File: src/rtl/sensor_scheduler_pkg.sv
// Shared types and constants for the sensor round scheduler.
// State encodings, frame layout and the frame byte mux.
package sensor_scheduler_pkg;

  typedef enum logic [3:0] {
    S_IDLE      = 4'd0,
    S_START     = 4'd1,
    S_WAIT_BUSY = 4'd2,
    S_WAIT_DONE = 4'd3,
    S_TX_LOAD   = 4'd4,
    S_TX_ACK    = 4'd5,
    S_TX_DONE   = 4'd6,
    S_NEXT      = 4'd7
  } state_e;

  localparam logic [7:0] SYNC_BYTE_DEF = 8'hA5;

  localparam logic [1:0] BYTE_SYNC = 2'd0;
  localparam logic [1:0] BYTE_HDR  = 2'd1;
  localparam logic [1:0] BYTE_HI   = 2'd2;
  localparam logic [1:0] BYTE_LO   = 2'd3;

  function automatic logic [7:0] frame_byte(
    input logic [1:0]  k,
    input logic [7:0]  sync,
    input logic        to,
    input logic [3:0]  idx,
    input logic [15:0] data
  );
    logic [7:0] b;
    case (k)
      BYTE_SYNC: b = sync;
      BYTE_HDR:  b = {3'b000, to, idx};
      BYTE_HI:   b = data[15:8];
      default:   b = data[7:0];
    endcase
    return b;
  endfunction

endpackage

File: src/rtl/sensor_scheduler_next_set_index.sv
// Priority encoder: lowest set mask bit above (or at) a base index.
// Inclusive mode finds the first sensor of a round.
module sensor_scheduler_next_set_index #(
  parameter int N = 4
) (
  input  logic [N-1:0] mask,
  input  logic [3:0]   base,
  input  logic         inclusive,
  output logic [3:0]   idx,
  output logic         valid
);

  always_comb begin
    idx   = '0;
    valid = 1'b0;
    for (int i = N - 1; i >= 0; i--) begin
      if (mask[i] &&
          ((i > int'(base)) ||
           (inclusive && i == int'(base)))) begin
        idx   = 4'(i);
        valid = 1'b1;
      end
    end
  end

endmodule

File: src/rtl/sensor_scheduler.sv
// Periodic round scheduler: starts each enabled sensor in turn
// and ships its 16-bit result as a 4-byte frame over the UART.
module sensor_scheduler
  import sensor_scheduler_pkg::*;
#(
  parameter int         N_SENSORS      = 4,
  parameter int         PERIOD_CYCLES  = 50_000_000,
  parameter int         TIMEOUT_CYCLES = 1_000_000,
  parameter logic [7:0] SYNC_BYTE      = SYNC_BYTE_DEF
) (
  input  logic                    clk,
  input  logic                    reset,
  input  logic                    enable,
  input  logic [N_SENSORS-1:0]    sensor_mask,
  output logic [N_SENSORS-1:0]    sensor_initiate,
  input  logic [N_SENSORS-1:0]    sensor_ready,
  input  logic [16*N_SENSORS-1:0] sensor_data,
  output logic [7:0]              tx_data,
  output logic                    tx_start,
  input  logic                    tx_ready,
  output logic                    busy,
  output logic [3:0]              cur_sensor,
  output logic                    overrun,
  output logic                    timeout_flag
);

  localparam int PW =
    (PERIOD_CYCLES > 1) ? $clog2(PERIOD_CYCLES) : 1;
  localparam int TW =
    (TIMEOUT_CYCLES > 1) ? $clog2(TIMEOUT_CYCLES) : 1;
  localparam logic [PW-1:0] PERIOD_LAST =
    PW'(PERIOD_CYCLES - 1);
  localparam logic [TW-1:0] TIMEOUT_LAST =
    TW'(TIMEOUT_CYCLES - 1);

  state_e                 state_q, state_d;
  logic [PW-1:0]          per_q, per_d;
  logic [TW-1:0]          wait_q, wait_d;
  logic [N_SENSORS-1:0]   mask_q, mask_d;
  logic [3:0]             cur_q, cur_d;
  logic [1:0]             k_q, k_d;
  logic [15:0]            data_q, data_d;
  logic                   to_q, to_d;
  logic [N_SENSORS-1:0]   init_q, init_d;
  logic [7:0]             tx_data_q, tx_data_d;
  logic                   tx_start_q, tx_start_d;
  logic                   busy_q, busy_d;
  logic                   overrun_q, overrun_d;
  logic                   tflag_q, tflag_d;

  logic                   tick;
  logic                   wait_hit;
  logic [15:0]            rdy_pad;
  logic [255:0]           data_pad;
  logic                   rdy_cur;
  logic [15:0]            data_cur;
  logic [N_SENSORS-1:0]   enc_mask;
  logic [3:0]             enc_base;
  logic                   enc_incl;
  logic [3:0]             nxt_idx;
  logic                   nxt_valid;

  // Pad to 16 slots so a 4-bit index is always in range.
  assign rdy_pad  = 16'(sensor_ready);
  assign data_pad = 256'(sensor_data);
  assign rdy_cur  = rdy_pad[cur_q];
  assign data_cur = data_pad[{cur_q, 4'b0000} +: 16];

  assign tick     = (per_q == PERIOD_LAST);
  assign wait_hit = (wait_q == TIMEOUT_LAST);

  assign enc_incl = (state_q == S_IDLE);
  assign enc_mask = enc_incl ? sensor_mask : mask_q;
  assign enc_base = enc_incl ? 4'd0 : cur_q;

  sensor_scheduler_next_set_index #(
    .N (N_SENSORS)
  ) u_next (
    .mask      (enc_mask),
    .base      (enc_base),
    .inclusive (enc_incl),
    .idx       (nxt_idx),
    .valid     (nxt_valid)
  );

  always_comb begin
    state_d    = state_q;
    per_d      = tick ? '0 : per_q + PW'(1);
    mask_d     = mask_q;
    cur_d      = cur_q;
    k_d        = k_q;
    data_d     = data_q;
    to_d       = to_q;
    init_d     = '0;
    tx_data_d  = tx_data_q;
    tx_start_d = 1'b0;
    busy_d     = busy_q;
    overrun_d  = tick && busy_q;
    tflag_d    = tflag_q;

    unique case (state_q)
      S_IDLE: begin
        if (tick && enable && nxt_valid) begin
          mask_d  = sensor_mask;
          cur_d   = nxt_idx;
          busy_d  = 1'b1;
          state_d = S_START;
        end
      end
      S_START, S_WAIT_BUSY, S_WAIT_DONE: begin
        if (state_q == S_START && rdy_cur) begin
          init_d  = N_SENSORS'(16'd1 << cur_q);
          state_d = S_WAIT_BUSY;
        end else if (state_q == S_WAIT_BUSY && !rdy_cur) begin
          state_d = S_WAIT_DONE;
        end else if (state_q == S_WAIT_DONE && rdy_cur) begin
          data_d  = data_cur;
          to_d    = 1'b0;
          k_d     = BYTE_SYNC;
          state_d = S_TX_LOAD;
        end else if (wait_hit) begin
          // A dead sensor still gets a frame, flagged and zeroed.
          data_d  = '0;
          to_d    = 1'b1;
          tflag_d = 1'b1;
          k_d     = BYTE_SYNC;
          state_d = S_TX_LOAD;
        end
      end
      S_TX_LOAD: begin
        if (tx_ready) begin
          tx_data_d  = frame_byte(k_q, SYNC_BYTE, to_q,
                                  cur_q, data_q);
          tx_start_d = 1'b1;
          state_d    = S_TX_ACK;
        end else if (wait_hit) begin
          tflag_d = 1'b1;
          state_d = S_NEXT;
        end
      end
      S_TX_ACK: begin
        if (!tx_ready) begin
          state_d = S_TX_DONE;
        end else if (wait_hit) begin
          tflag_d = 1'b1;
          state_d = S_NEXT;
        end
      end
      S_TX_DONE: begin
        if (tx_ready) begin
          if (k_q != BYTE_LO) begin
            k_d     = k_q + 2'd1;
            state_d = S_TX_LOAD;
          end else begin
            state_d = S_NEXT;
          end
        end else if (wait_hit) begin
          tflag_d = 1'b1;
          state_d = S_NEXT;
        end
      end
      S_NEXT: begin
        if (nxt_valid) begin
          cur_d   = nxt_idx;
          state_d = S_START;
        end else begin
          busy_d  = 1'b0;
          state_d = S_IDLE;
        end
      end
      default: begin
        busy_d  = 1'b0;
        state_d = S_IDLE;
      end
    endcase
  end

  assign wait_d = (state_d != state_q) ? '0 : wait_q + TW'(1);

  always_ff @(posedge clk or posedge reset) begin
    if (reset) begin
      state_q    <= S_IDLE;
      per_q      <= '0;
      wait_q     <= '0;
      mask_q     <= '0;
      cur_q      <= '0;
      k_q        <= '0;
      data_q     <= '0;
      to_q       <= 1'b0;
      init_q     <= '0;
      tx_data_q  <= '0;
      tx_start_q <= 1'b0;
      busy_q     <= 1'b0;
      overrun_q  <= 1'b0;
      tflag_q    <= 1'b0;
    end else begin
      state_q    <= state_d;
      per_q      <= per_d;
      wait_q     <= wait_d;
      mask_q     <= mask_d;
      cur_q      <= cur_d;
      k_q        <= k_d;
      data_q     <= data_d;
      to_q       <= to_d;
      init_q     <= init_d;
      tx_data_q  <= tx_data_d;
      tx_start_q <= tx_start_d;
      busy_q     <= busy_d;
      overrun_q  <= overrun_d;
      tflag_q    <= tflag_d;
    end
  end

  assign sensor_initiate = init_q;
  assign tx_data         = tx_data_q;
  assign tx_start        = tx_start_q;
  assign busy            = busy_q;
  assign cur_sensor      = cur_q;
  assign overrun         = overrun_q;
  assign timeout_flag    = tflag_q;

endmodule

File: config.mk
export PLATFORM = ihp-sg13g2
export DESIGN_NAME = sensor_scheduler
export DESIGN_NICKNAME = d
export VERILOG_FILES = /design/src/rtl/sensor_scheduler_pkg.sv /design/src/rtl/sensor_scheduler_next_set_index.sv /design/src/rtl/sensor_scheduler.sv
export SDC_FILE = /design/constraint.sdc
export NUM_CORES = 1
export LEC_CHECK = 0
export ABC_AREA = 1
export ABC_CLOCK_PERIOD_IN_PS = 2500
export BUFFER_PORTS_ARGS = -buffer_cell sg13g2_buf_4
export CORE_MARGIN = 20
export CORE_UTILIZATION = 55
export DETAILED_ROUTE_END_ITERATION = 8
export GPL_ROUTABILITY_DRIVEN = 0
export PLACE_DENSITY_LB_ADDON = 0.3
export SKIP_LAST_GASP = 1
export SLEW_MARGIN = 20
export SYNTH_ARGS = -nofsm -noshare
export SYNTH_HDL_FRONTEND = slang
export SYNTH_SLANG_ARGS = --single-unit
File: constraint.sdc
create_clock -name clk -period 2.5 [get_ports clk]
set_clock_uncertainty 0.05 [all_clocks]
set_input_delay 0.125 -clock clk [delete_from_list [all_inputs] [get_ports clk]]
set_output_delay 0.125 -clock clk [all_outputs]
set_load 0.05 [all_outputs]
==> summary.txt, run 1 <==
Placed design
  – Post-Place Worst Slack: about 270 ps
  – DP HPWL: 13,200 µm
  – Port Buffer Count: 93
  – Placed Cells: 620

CTS
  – TritonCTS clock tree: done
  – Maximum buffer depth of the clock tree: 2
  – Later-pin clock latency in the skew report: about 330 ps
  – Sink Count: 89
  – H-tree depth: 4
  – Total CTS buffers: 17
  – Root buf cell: buf_4
  – Clk slew on worst S/H paths: around 40 ps

Power and ir drop
  – Logic pwr share: 0.255
  – Peak supply drop: 3790 µV
  – LEAKAGE: approximately 320 nW
  – P_int: around 3.2 mW
  – Reg power frac: 0.551
  – Power per cell area: approximately 430 nW/µm²
  – Sw Ratio: 0.265
  – Clock power share: 0.194
  – NetSw: 1.15 mW

Drt
  – Routed wire length per instance: roughly 25 µm
  – First DRT Iteration DRCs: 190
  – Post-route ant nets: 0
  – Metal2 Wirelength: 8110 µm
  – WL final: around 16,000 µm
  – Total number of vias: 3,961
  – DR WL Metal3: 7710 µm
  – Drt drc: 0
  – Drt pass-1 iters: 4
  – Metal4 routed WL: 541 µm
  – Vias per cell: between 6 and 7

Worst setup path
  – Reg2reg path depth: 10
  – Worst setup path endpoint: per_q[24]
  – CP Max Fanout: 5
  – Arrival @ worst endpoint: ~2500 ps
  – Worst setup startpoint: per_q[0]
  – CP Launch Type: flop
  – R2R Path Start: per_q[0]
  – Kind of critical path: flop to flop
  – Critical Path RT: between 2000 and 3000 ps
  – Crit end category: flop
  – R2r setup slk: about 210 ps
  – R2R Path End: per_q[24]

Logic synthesis
  – Synth cell types: 27
  – Synthesis warning total: 1
  – Sequential-to-total area share from yosys stat: 0.546
  – Mapped Cells: approximately 510
  – Mapped Area: 7990 µm²
  – Avg Inst Size Synth: between 15 and 20 µm²
  – #FFs+latches synth: slightly below 90

GRT
  – Pin count of the biggest net entering global routing: 17
  – Vias in the first global route: ~4,200
  – Gr ovfl total: 0
  – GRT Util Overall: 0.0893
  – Initial antenna violation count: 0
  – Global-route wire length before repair: between 20,000 and 30,000 µm

STA
  – Max-slew headroom: 0.787
  – Final critical-path share of the clock period: 0.916
  – Setup TNS: 0 ps
  – Fmax: approximately 440 MHz
  – Slew @ Worst Pin: 535 ps
  – Max-fanout violation count: 1
  – Final setup vio count: 0
  – Setup ws final: about 210 ps
  – Pins over their slew limit: 0
  – RSZ-0062 raised after global routing: false
  – Final Hold Vio Count: 0
  – Post-layout minimum cycle time: between 2000 and 2500 ps
  – Final Hold Slack: approximately 54 ps

Floorplanning
  – Core ar.: approximately 14,000 µm²
  – Die area: 25,800 µm²
  – Die Width: between 150 and 200 µm
  – Chip Height: between 150 and 200 µm
  – # IOs: 96
  – Initial Utilization: 0.568
  – Row cnt: 31
  – Tapcell Cnt: 0

Min path
  – Hold Crit Class: input pin to flop

Cells and area
  – Fill count: ~630
  – Final non-filler cell total: between 600 and 700
  – Area Growth Syn to Fin: 25.3%
  – Ratio of cells with drive above 1 in the final layout: 0.195
  – Antenna diode count: 0
  – Nets: ~720

Outcome
  – Status: complete, but fails checks
  – Failing checks: max-fanout violations

Flow run
  – Max_cap viols: 0
-- cell families (layout without fill, tap and decap cells) --
kind of cell,Yosys count,in the layout,share of synthesized area
AO/OA/AOI/OAI,119,119,0.152
buffers and inverters,89,230,0.0657
XOR/XNOR,9,9,0.0164
other,1,2,0.000909
flip-flops,89,89,0.546
AND/OR/NAND/NOR,202,202,0.219
-- worst max-delay path: stages, from the launching register on --
cell	delay (ps)
dfrbpq_1	210
nand2_2	80
nor3_2	160
nand4_1	290
nor3_2	210
nand4_1	270
nor3_2	220
nand2_1	140
nor4_1	290
nand2_1	150
xnor2_1	110
-- cells in the final DEF (no fill, tap or decap) --
master          n
inv_2           1
nand2_1        45
buf_2           1
nor3_2          4
o21ai_1        36
dfrbpq_1       89
nor4_1          8
xnor2_1         6
nor2b_2         4
tielo           2
a21oi_1        26
nor2_1         50
xor2_1          3
buf_1          34
a21o_1         16
nor2_2          1
nand3_1        15
and2_1          5
nand3b_1        2
dlygate4sd3_1   6
a221oi_1        1
nand2_2         5
buf_8          16
a22oi_1        40
nand2b_1        4
nor3_1         38
nor2b_1        12
nand4_1         9
buf_4          95
inv_1          77
-- worst min-delay path by stage --
stage / startpoint / end / slack [ps] / cells past startpoint
after floorplan: enable / busy / 190 / 2
after global placement: wait_q[0] / wait_q[0] / 210 / 1
after detailed placement: wait_q[0] / wait_q[0] / 220 / 1
after global routing: sensor_data[19] / data_q[3] / 40 / 4
after CTS: sensor_data[39] / data_q[7] / 40 / 4
final: sensor_data[42] / data_q[10] / 50 / 4
-- synthesized netlist by cell type, drive strengths merged --
master,n,share of area
tielo,1,0.00091
nand3,15,0.017
buf,18,0.017
a22oi,40,0.054
nor3,42,0.051
o21ai,36,0.041
nor2,51,0.047
xnor2,6,0.011
nor2b,16,0.020
and2,5,0.0057
inv,71,0.049
a221oi,1,0.0018
nand4,9,0.012
xor2,3,0.0055
nand2b,4,0.0045
nand3b,2,0.0032
nor4,8,0.011
nand2,50,0.047
a21o,16,0.025
a21oi,26,0.030
dfrbpq,89,0.55
-- stage by stage --
stage                     area [µm²]   util  power [mW]
after floorplan                 7990      -        3.12
after global placement          9460  0.673        3.45
after detailed placement        9460  0.673        3.49
after CTS                       9990  0.711        4.33
after global routing           10000  0.712        4.53
final                          10000  0.712        4.33
-- state kept, by name, summed over array words and instances, names as in the netlist --
signal / cells
tx_start: 1
tx_data: 8
to_q: 1
busy: 1
per_q: 26
cur_sensor: 2
state_q: 3
timeout_flag: 1
sensor_initiate: 4
overrun: 1
k_q: 2
data_q: 16
wait_q: 20
mask_q: 3
-- power groups by stage --
stage	combinational, mW	sequential, mW	clock, mW
final	1.10	2.39	0.840
after global routing	1.22	2.41	0.901
after CTS	1.09	2.39	0.852
after detailed placement	1.08	2.41	0
after global placement	1.05	2.40	0
after floorplan	0.613	2.51	0
-- layer usage --
metal | GRT usage | share of wire | vias to the layer above
Metal1 | - | - | 2074
Metal4 | 0.00246 | 0.033 | 2
Metal5 | 0 | 0.0013 | -
Metal3 | 0.146 | 0.47 | 99
Metal2 | 0.217 | 0.49 | 1786
-- area by class of cell --
| class | instances | area (µm²) | share of cell area |
|---|---|---|---|
| flip-flops and latches | 89 | 4360 | 0.436 |
| inverters | 71 | 388 | 0.0388 |
| clock inverters | 7 | 38.1 | 0.00381 |
| multi-input cells | 330 | 3100 | 0.310 |
| clock buffers | 17 | 392 | 0.0392 |
| tie cells | 2 | 14.5 | 0.00145 |
| repair buffers | 135 | 1720 | 0.172 |
-- timing repair --
item                                    in CTS  in global routing
endpoints found under the setup margin       0                  7
hold buffers                                 6                  0
resized for setup                            0                  1
hold endpoints to repair                     7                  0
setup buffers                                0                  1
(Power assumes the default switching activity.)
==> run 2: changes to the inputs <==
--- a/config.mk
+++ b/config.mk
@@ -9,12 +9,14 @@
 export ABC_CLOCK_PERIOD_IN_PS = 2500
 export BUFFER_PORTS_ARGS = -buffer_cell sg13g2_buf_4
 export CORE_MARGIN = 20
-export CORE_UTILIZATION = 55
+export CORE_UTILIZATION = 57
 export DETAILED_ROUTE_END_ITERATION = 8
 export GPL_ROUTABILITY_DRIVEN = 0
 export PLACE_DENSITY_LB_ADDON = 0.3
+export SKIP_CTS_REPAIR_TIMING = 1
 export SKIP_LAST_GASP = 1
 export SLEW_MARGIN = 20
 export SYNTH_ARGS = -nofsm -noshare
 export SYNTH_HDL_FRONTEND = slang
+export SYNTH_HIERARCHICAL = 1
 export SYNTH_SLANG_ARGS = --single-unit
==> run 2 against run 1 <==
  * The flow still finishes with violations (max-fanout violations)
  * Sequential power decreased by 6%
  * Sequential cell count up 3
  * Power is 7.2% lower
  * Hold slack lost 38 ps
  * Clock power hardly changed
  * Synthesized cell count grew 20%
  * Routed wire length grew 8.6%
  * Fmax decreased by 0.18%
  * Critical path depth increased by 8
  * First-iteration DRC count grew 31%
  * Non-clock buffer count rose by 11
  * Critical path type unchanged
  * Largest cell class unchanged
  * Largest power group unchanged
==> summary.txt, run 2 <==
Outcome
  – Status: complete, but fails checks (unchanged)
  – Failing checks: max-fanout violations (unchanged)

Worst setup path
  – Critical Path RT: 2640 ps (was 2660 ps)
  – Slowest stage delay, CP: 240 ps (was 290 ps)
  – Kind of critical path: flop to flop (unchanged)
  – Crit end category: flop (unchanged)
  – Worst path cell trace: nor3_2 > buf_1 > buf_1 > nor2_1 > a21oi_1 > nand2_1 > nor2_2 > nor2_1 > nand3_1 > nand3_1 > nand2b_1 > nand2_1 > nor3_1 > o21ai_1 > xnor2_1 > nand2b_2 > buf_1 > nor3_1 (was nand2_2 > nor3_2 > nand4_1 > nor3_2 > nand4_1 > nor3_2 > nand2_1 > nor4_1 > nand2_1 > xnor2_1)
  – Slowest cell on crit path: dfrbpq_1 (was nand4_1)
  – CP Max Fanout: 8 (was 5)
  – CP Launch Type: flop (unchanged)
  – Most used cell, CP: buf_1 (was nor3_2)
  – Arrival @ worst endpoint: 2440 ps (was 2450 ps)

Floorplanning
  – # IOs: 96 (unchanged)
  – Core ar.: 15,100 µm² (was 14,100 µm²)
  – Tapcell Cnt: 0 (unchanged)
  – Chip Height: 165 µm (was 161 µm)
  – Initial Utilization: 0.593 (was 0.568)
  – Die Width: 165 µm (was 161 µm)
  – Row cnt: 32 (was 31)
  – Die area: 27,300 µm² (was 25,800 µm²)

Placed design
  – Placed Cells: 726 (was 620)
  – Port Buffer Count: 95 (was 93)
  – DP HPWL: 14,400 µm (was 13,200 µm)
  – Post-Place Worst Slack: 119 ps (was 273 ps)

Drt
  – Routed wire length per instance: 23.6 µm (was 25.2 µm)
  – Metal2 Wirelength: 10,100 µm (was 8110 µm)
  – Drt drc: 0 (unchanged)
  – Total number of vias: 4,506 (was 3,961)
  – First DRT Iteration DRCs: 249 (was 190)
  – Drt pass-1 iters: 4 (unchanged)
  – Vias per cell: 5.98 (was 6.08)
  – DR WL Metal3: 6950 µm (was 7710 µm)
  – Metal4 routed WL: 665 µm (was 541 µm)
  – Post-route ant nets: 0 (unchanged)
  – WL final: 17,800 µm (was 16,400 µm)

Cells and area
  – Antenna diode count: 0 (unchanged)
  – Nets: 828 (was 722)
  – Area Growth Syn to Fin: 22.7% (was 25.3%)
  – Ratio of cells with drive above 1 in the final layout: 0.180 (was 0.195)
  – Max FFs per register: 26 (unchanged)
  – Util after Layout: 0.728 (was 0.712)
  – Biggest regs: per_q (26), wait_q (20), data_q (16) (unchanged)
  – Top reg by flops: per_q (unchanged)
  – Most common cell after layout, fill and taps aside: buf_4 (unchanged)
  – Final non-filler cell total: 754 (was 651)
  – Commonest cells after routing, fill and taps aside: buf_4 (96), dfrbpq_1 (92), inv_1 (75) (was buf_4 (95), dfrbpq_1 (89), inv_1 (77))

Logic synthesis
  – Synth cell types: 29 (was 27)
  – Sequential-to-total area share from yosys stat: 0.503 (was 0.546)
  – Post-synth top area cell: dfrbpq_1 (unchanged)
  – #FFs+latches synth: 92 (was 89)
  – Top cells by area, synth: dfrbpq_1 (50%), nand2b_1 (6.6%), nor2_1 (5.2%) (was dfrbpq_1 (55%), a22oi_1 (5.4%), inv_1 (4.8%))
  – Share of the synthesized area in the top cell type: 0.503 (was 0.546)
  – Ys flop type: dfrbpq_1 (unchanged)
  – Dominant cell by count in the synthesized netlist: dfrbpq_1 (unchanged)
  – Mapped Cells: 612 (was 509)
  – Mapped Area: 8960 µm² (was 7990 µm²)
  – Synthesis warning total: 4 (was 1)
  – Avg Inst Size Synth: 14.6 µm² (was 15.7 µm²)
  – Commonest cells in the netlist: dfrbpq_1 (92), inv_1 (71), nand2b_1 (65) (was dfrbpq_1 (89), inv_1 (70), nor2_1 (50))

STA
  – RSZ-0062 raised after global routing: true (was false)
  – Final Hold Slack: 15.6 ps (was 53.6 ps)
  – Max-fanout violation count: 1 (unchanged)
  – Post-layout minimum cycle time: 2290 ps (about the same)
  – Final critical-path share of the clock period: 0.918 (was 0.916)
  – Setup ws final: 205 ps (was 210 ps)
  – Max-slew headroom: 0.888 (was 0.787)
  – Pins over their slew limit: 0 (unchanged)
  – Final setup vio count: 0 (unchanged)
  – Fmax: 436 MHz (was 437 MHz)
  – Final Hold Vio Count: 0 (unchanged)
  – Slew @ Worst Pin: 282 ps (was 535 ps)

GRT
  – Pin count of the biggest net entering global routing: 17 (unchanged)
  – Global-route wire length before repair: 28,200 µm (was 26,700 µm)
  – Initial antenna violation count: 0 (unchanged)
  – Vias in the first global route: 4,443 (was 4,188)
  – Gr ovfl total: 0 (unchanged)
  – GRT Util Overall: 0.0898 (was 0.0893)

CTS
  – Maximum buffer depth of the clock tree: 2 (unchanged)
  – H-tree depth: 4 (unchanged)
  – TritonCTS clock tree: done (unchanged)
  – Later-pin clock latency in the skew report: 330 ps (about the same)
  – Root buf cell: buf_4 (unchanged)
  – Sink Count: 92 (was 89)
  – Clk slew on worst S/H paths: 40 ps (about the same)
  – Total CTS buffers: 17 (unchanged)

Min path
  – Hold Crit Class: input pin to flop (unchanged)

Power and ir drop
  – LEAKAGE: 325 nW (was 324 nW)
  – Peak supply drop: 4510 µV (was 3790 µV)
  – Power per cell area: 366 nW/µm² (was 433 nW/µm²)

Flow run
  – Max_cap viols: 0 (unchanged)
## run 2: final cells by class
| cell class | instances | area (µm²) |
|---|---|---|
| Clock buffer | 17 | 392 |
| Sequential cell | 92 | 4510 |
| Multi-Input combinational cell | 420 | 3860 |
| Fill cell | 705 | 4100 |
| Timing Repair Buffer | 146 | 1800 |
| Tie cell | 2 | 14.5 |
| Clock inverter | 4 | 21.8 |
| Inverter | 73 | 401 |
## run 2: routing by layer
metal | track usage | part of all wire | vias to the layer above
Metal1 | - | - | 2348
Metal2 | 0.241 | 0.57 | 2011
Metal3 | 0.131 | 0.39 | 141
Metal4 | 0 | 0.037 | 6
Metal5 | 0 | 0.0049 | -
## run 2: per-stage QoR
step	TNS, ps	power (mW)	instance area (µm²)
after CTS	0	4.02	10900
after global placement	0	3.15	10500
after floorplan	0	2.87	8960
after detailed placement	0	3.18	10500
after global routing	-11.5	4.17	11000
final	0	4.02	11000
## run 2: final timing paths
path	startpoint	endpoint	slack, ps	cells after the start
max	state_q[0]	wait_q[7]	210	18
max reg2reg	state_q[0]	wait_q[7]	210	18
min reg2reg	wait_q[0]	wait_q[0]	220	1
max in group asynchronous	reset	per_q[18]	1600	5
min	enable	busy	20	4
min in group asynchronous	reset	wait_q[11]	50	2
## run 2: kinds of logic (layout without fill, tap and decap cells)
logic type,count (synthesis),in the layout,synth area share
xor+xnor,10,10,0.0162
flops,92,92,0.503
other cells,1,2,0.000810
compound gates,90,90,0.103
simple gates,320,320,0.310
buf+inv,99,240,0.0666
## run 2: critical path: cells and delay by family (launching register included)
kind,cells,cell delay (ps)
buffers and inverters,3,490
AOI/OAI and AO/OA,2,140
DFF,1,240
and+or+nand+nor,12,1120
xor gates and xnor gates,1,120
## run 2: report_power, final
part / switching, mW / total, mW / internal, mW
clock network: 0.350 / 0.838 / 0.487
registers: 0.0757 / 2.24 / 2.16
logic: 0.590 / 0.948 / 0.358
==> run 3: changes to the inputs <==
--- a/config.mk
+++ b/config.mk
@@ -9,7 +9,7 @@
 export ABC_CLOCK_PERIOD_IN_PS = 2500
 export BUFFER_PORTS_ARGS = -buffer_cell sg13g2_buf_4
 export CORE_MARGIN = 20
-export CORE_UTILIZATION = 57
+export CORE_UTILIZATION = 55
 export DETAILED_ROUTE_END_ITERATION = 8
 export GPL_ROUTABILITY_DRIVEN = 0
 export PLACE_DENSITY_LB_ADDON = 0.3
@@ -18,5 +18,4 @@
 export SLEW_MARGIN = 20
 export SYNTH_ARGS = -nofsm -noshare
 export SYNTH_HDL_FRONTEND = slang
-export SYNTH_HIERARCHICAL = 1
 export SYNTH_SLANG_ARGS = --single-unit
==> run 3 against run 2 <==
  * The run still ends with max-fanout violations unresolved
  * Clock-buffer cell count stayed put
  * Non-clock buffer count decreased by 12
  * Power is 7.8% higher
  * Critical path depth shrank 8
  * Final area fell by 9.1%
  * Sequential share of layout area grew 2.6 points
  * First-iteration DRC count decreased by 20%
  * Final cell count decreased by 14%
  * Critical path type unchanged
  * Highest routed layer is now Metal4
==> summary.txt, run 3 (synthesized netlist as in run 1, its figures left out) <==
Placed design
  – Placed cell areas: 9460 µm² (was 10,500 µm²)
  – DP HPWL: 13,200 µm (was 14,400 µm)
  – Port Buffer Count: 93 (was 95)
  – Placed Cells: 620 (was 726)
  – Post-Place Worst Slack: 273 ps (was 119 ps)

STA
  – Final setup vio count: 0 (unchanged)
  – Pins over their slew limit: 0 (unchanged)
  – Max-slew headroom: 0.787 (was 0.888)
  – RSZ-0062 raised after global routing: false (was true)
  – Max-fanout violation count: 1 (unchanged)
  – Final Hold Slack: 5.44 ps (was 15.6 ps)
  – Final critical-path share of the clock period: 0.918 (about the same)
  – Post-layout minimum cycle time: 2300 ps (was 2290 ps)
  – Setup ws final: 205 ps (about the same)
  – Setup TNS: 0 ps (unchanged)
  – Fmax: 436 MHz (about the same)
  – Final Hold Vio Count: 0 (unchanged)
  – Slew @ Worst Pin: 533 ps (was 282 ps)

GRT
  – GRT Util Overall: 0.0888 (was 0.0898)
  – Pin count of the biggest net entering global routing: 17 (unchanged)
  – Global-route wire length before repair: 26,500 µm (was 28,200 µm)
  – Gr ovfl total: 0 (unchanged)
  – Initial antenna violation count: 0 (unchanged)
  – Vias in the first global route: 4,160 (was 4,443)

Drt
  – Vias per cell: 6.05 (was 5.98)
  – Drt drc: 0 (unchanged)
  – Drt pass-1 iters: 4 (unchanged)
  – Routed wire length per instance: 25.1 µm (was 23.6 µm)
  – Total number of vias: 3,935 (was 4,506)
  – First DRT Iteration DRCs: 198 (was 249)
  – WL final: 16,300 µm (was 17,800 µm)
  – Post-route ant nets: 0 (unchanged)

Worst setup path
  – R2R Path Start: per_q[0] (was state_q[0])
  – Arrival @ worst endpoint: 2460 ps (was 2440 ps)
  – CP Launch Type: flop (unchanged)
  – Worst setup path endpoint: per_q[24] (was wait_q[7])
  – R2R Path End: per_q[24] (was wait_q[7])
  – R2r setup slk: 200 ps (was 210 ps)
  – Worst setup startpoint: per_q[0] (was state_q[0])
  – Critical Path RT: 2670 ps (was 2640 ps)
  – Kind of critical path: flop to flop (unchanged)
  – Crit end category: flop (unchanged)
  – CP Max Fanout: 5 (was 8)
  – Reg2reg path depth: 10 (was 18)

Cells and area
  – Ratio of cells with drive above 1 in the final layout: 0.195 (was 0.180)
  – Util after Layout: 0.711 (was 0.728)
  – Final Cell Area: 9990 µm² (was 11,000 µm²)
  – Nets: 721 (was 828)
  – Area Growth Syn to Fin: 25.1% (was 22.7%)
  – Commonest cells after routing, fill and taps aside: buf_4 (95), dfrbpq_1 (89), inv_1 (77) (was buf_4 (96), dfrbpq_1 (92), inv_1 (75))
  – Final non-filler cell total: 650 (was 754)
  – Antenna diode count: 0 (unchanged)
  – Fill count: 626 (was 705)
  – Top reg by flops: per_q (unchanged)
  – Biggest regs: per_q (26), wait_q (20), data_q (16) (unchanged)
  – Max FFs per register: 26 (unchanged)
  – Most common cell after layout, fill and taps aside: buf_4 (unchanged)

Floorplanning
  – Row cnt: 31 (was 32)
  – Core ar.: 14,100 µm² (was 15,100 µm²)
  – Chip Height: 161 µm (was 165 µm)
  – Tapcell Cnt: 0 (unchanged)
  – # IOs: 96 (unchanged)
  – Die area: 25,800 µm² (was 27,300 µm²)
  – Die Width: 161 µm (was 165 µm)
  – Initial Utilization: 0.568 (was 0.593)

Power and ir drop
  – Power per cell area: 434 nW/µm² (was 366 nW/µm²)
  – LEAKAGE: 325 nW (about the same)
  – Pwr Total: 4.33 mW (was 4.02 mW)
  – Peak supply drop: 3200 µV (was 4510 µV)

Flow run
  – Max_cap viols: 0 (unchanged)

Min path
  – Hold Crit Class: input pin to flop (unchanged)

CTS
  – Later-pin clock latency in the skew report: 330 ps (about the same)
  – Root buf cell: buf_4 (unchanged)
  – Total CTS buffers: 17 (unchanged)
  – Sink Count: 89 (was 92)
  – Maximum buffer depth of the clock tree: 2 (unchanged)
  – Clk slew on worst S/H paths: 40 ps (about the same)
  – H-tree depth: 4 (unchanged)
  – TritonCTS clock tree: done (unchanged)

Outcome
  – Failing checks: max-fanout violations (unchanged)
  – Status: complete, but fails checks (unchanged)
run 3: how the worst min path moves through the flow:
stage / depth (start not counted) / start / slack (ps) / end
floorplan: 2 / enable / 190 / busy
finish: 4 / sensor_mask[0] / 5 / cur_sensor[0]
global route: 4 / sensor_mask[0] / 2 / cur_sensor[0]
global placement: 1 / wait_q[0] / 210 / wait_q[0]
CTS: 3 / sensor_mask[2] / -80 / mask_q[2]
detailed placement: 1 / wait_q[0] / 220 / wait_q[0]
run 3: routing by layer:
metal / wire length [µm] / global-route usage
Metal2: 8060 / 0.215
Metal3: 7730 / 0.146
Metal4: 528 / 0.00246
Metal5: 0 / 0
run 3: cell type report:
| cell class | count | area, µm² | share of cell area |
|---|---|---|---|
| clock inverter | 7 | 38.1 | 0.00381 |
| clock buffer | 17 | 392 | 0.0392 |
| timing repair buffer | 134 | 1700 | 0.170 |
| sequential | 89 | 4360 | 0.436 |
| multi-input combinational | 330 | 3100 | 0.310 |
| inverter | 71 | 388 | 0.0389 |
| tie | 2 | 14.5 | 0.00145 |
run 3: report_power, final:
part	switching [mW]	total, mW	internal, mW
clock	0.350	0.841	0.490
combinational	0.691	1.10	0.413
sequential	0.106	2.39	2.28
run 3: worst max-delay path, cell delays in order (launching register included):
cell and delay (ps):
dfrbpq_1 210, nand2_2 80, nor3_2 160, nand4_1 290, nor3_2 200, nand4_1 270
nor3_2 220, nand2_1 140, nor4_1 300, nand2_1 150, xnor2_1 110
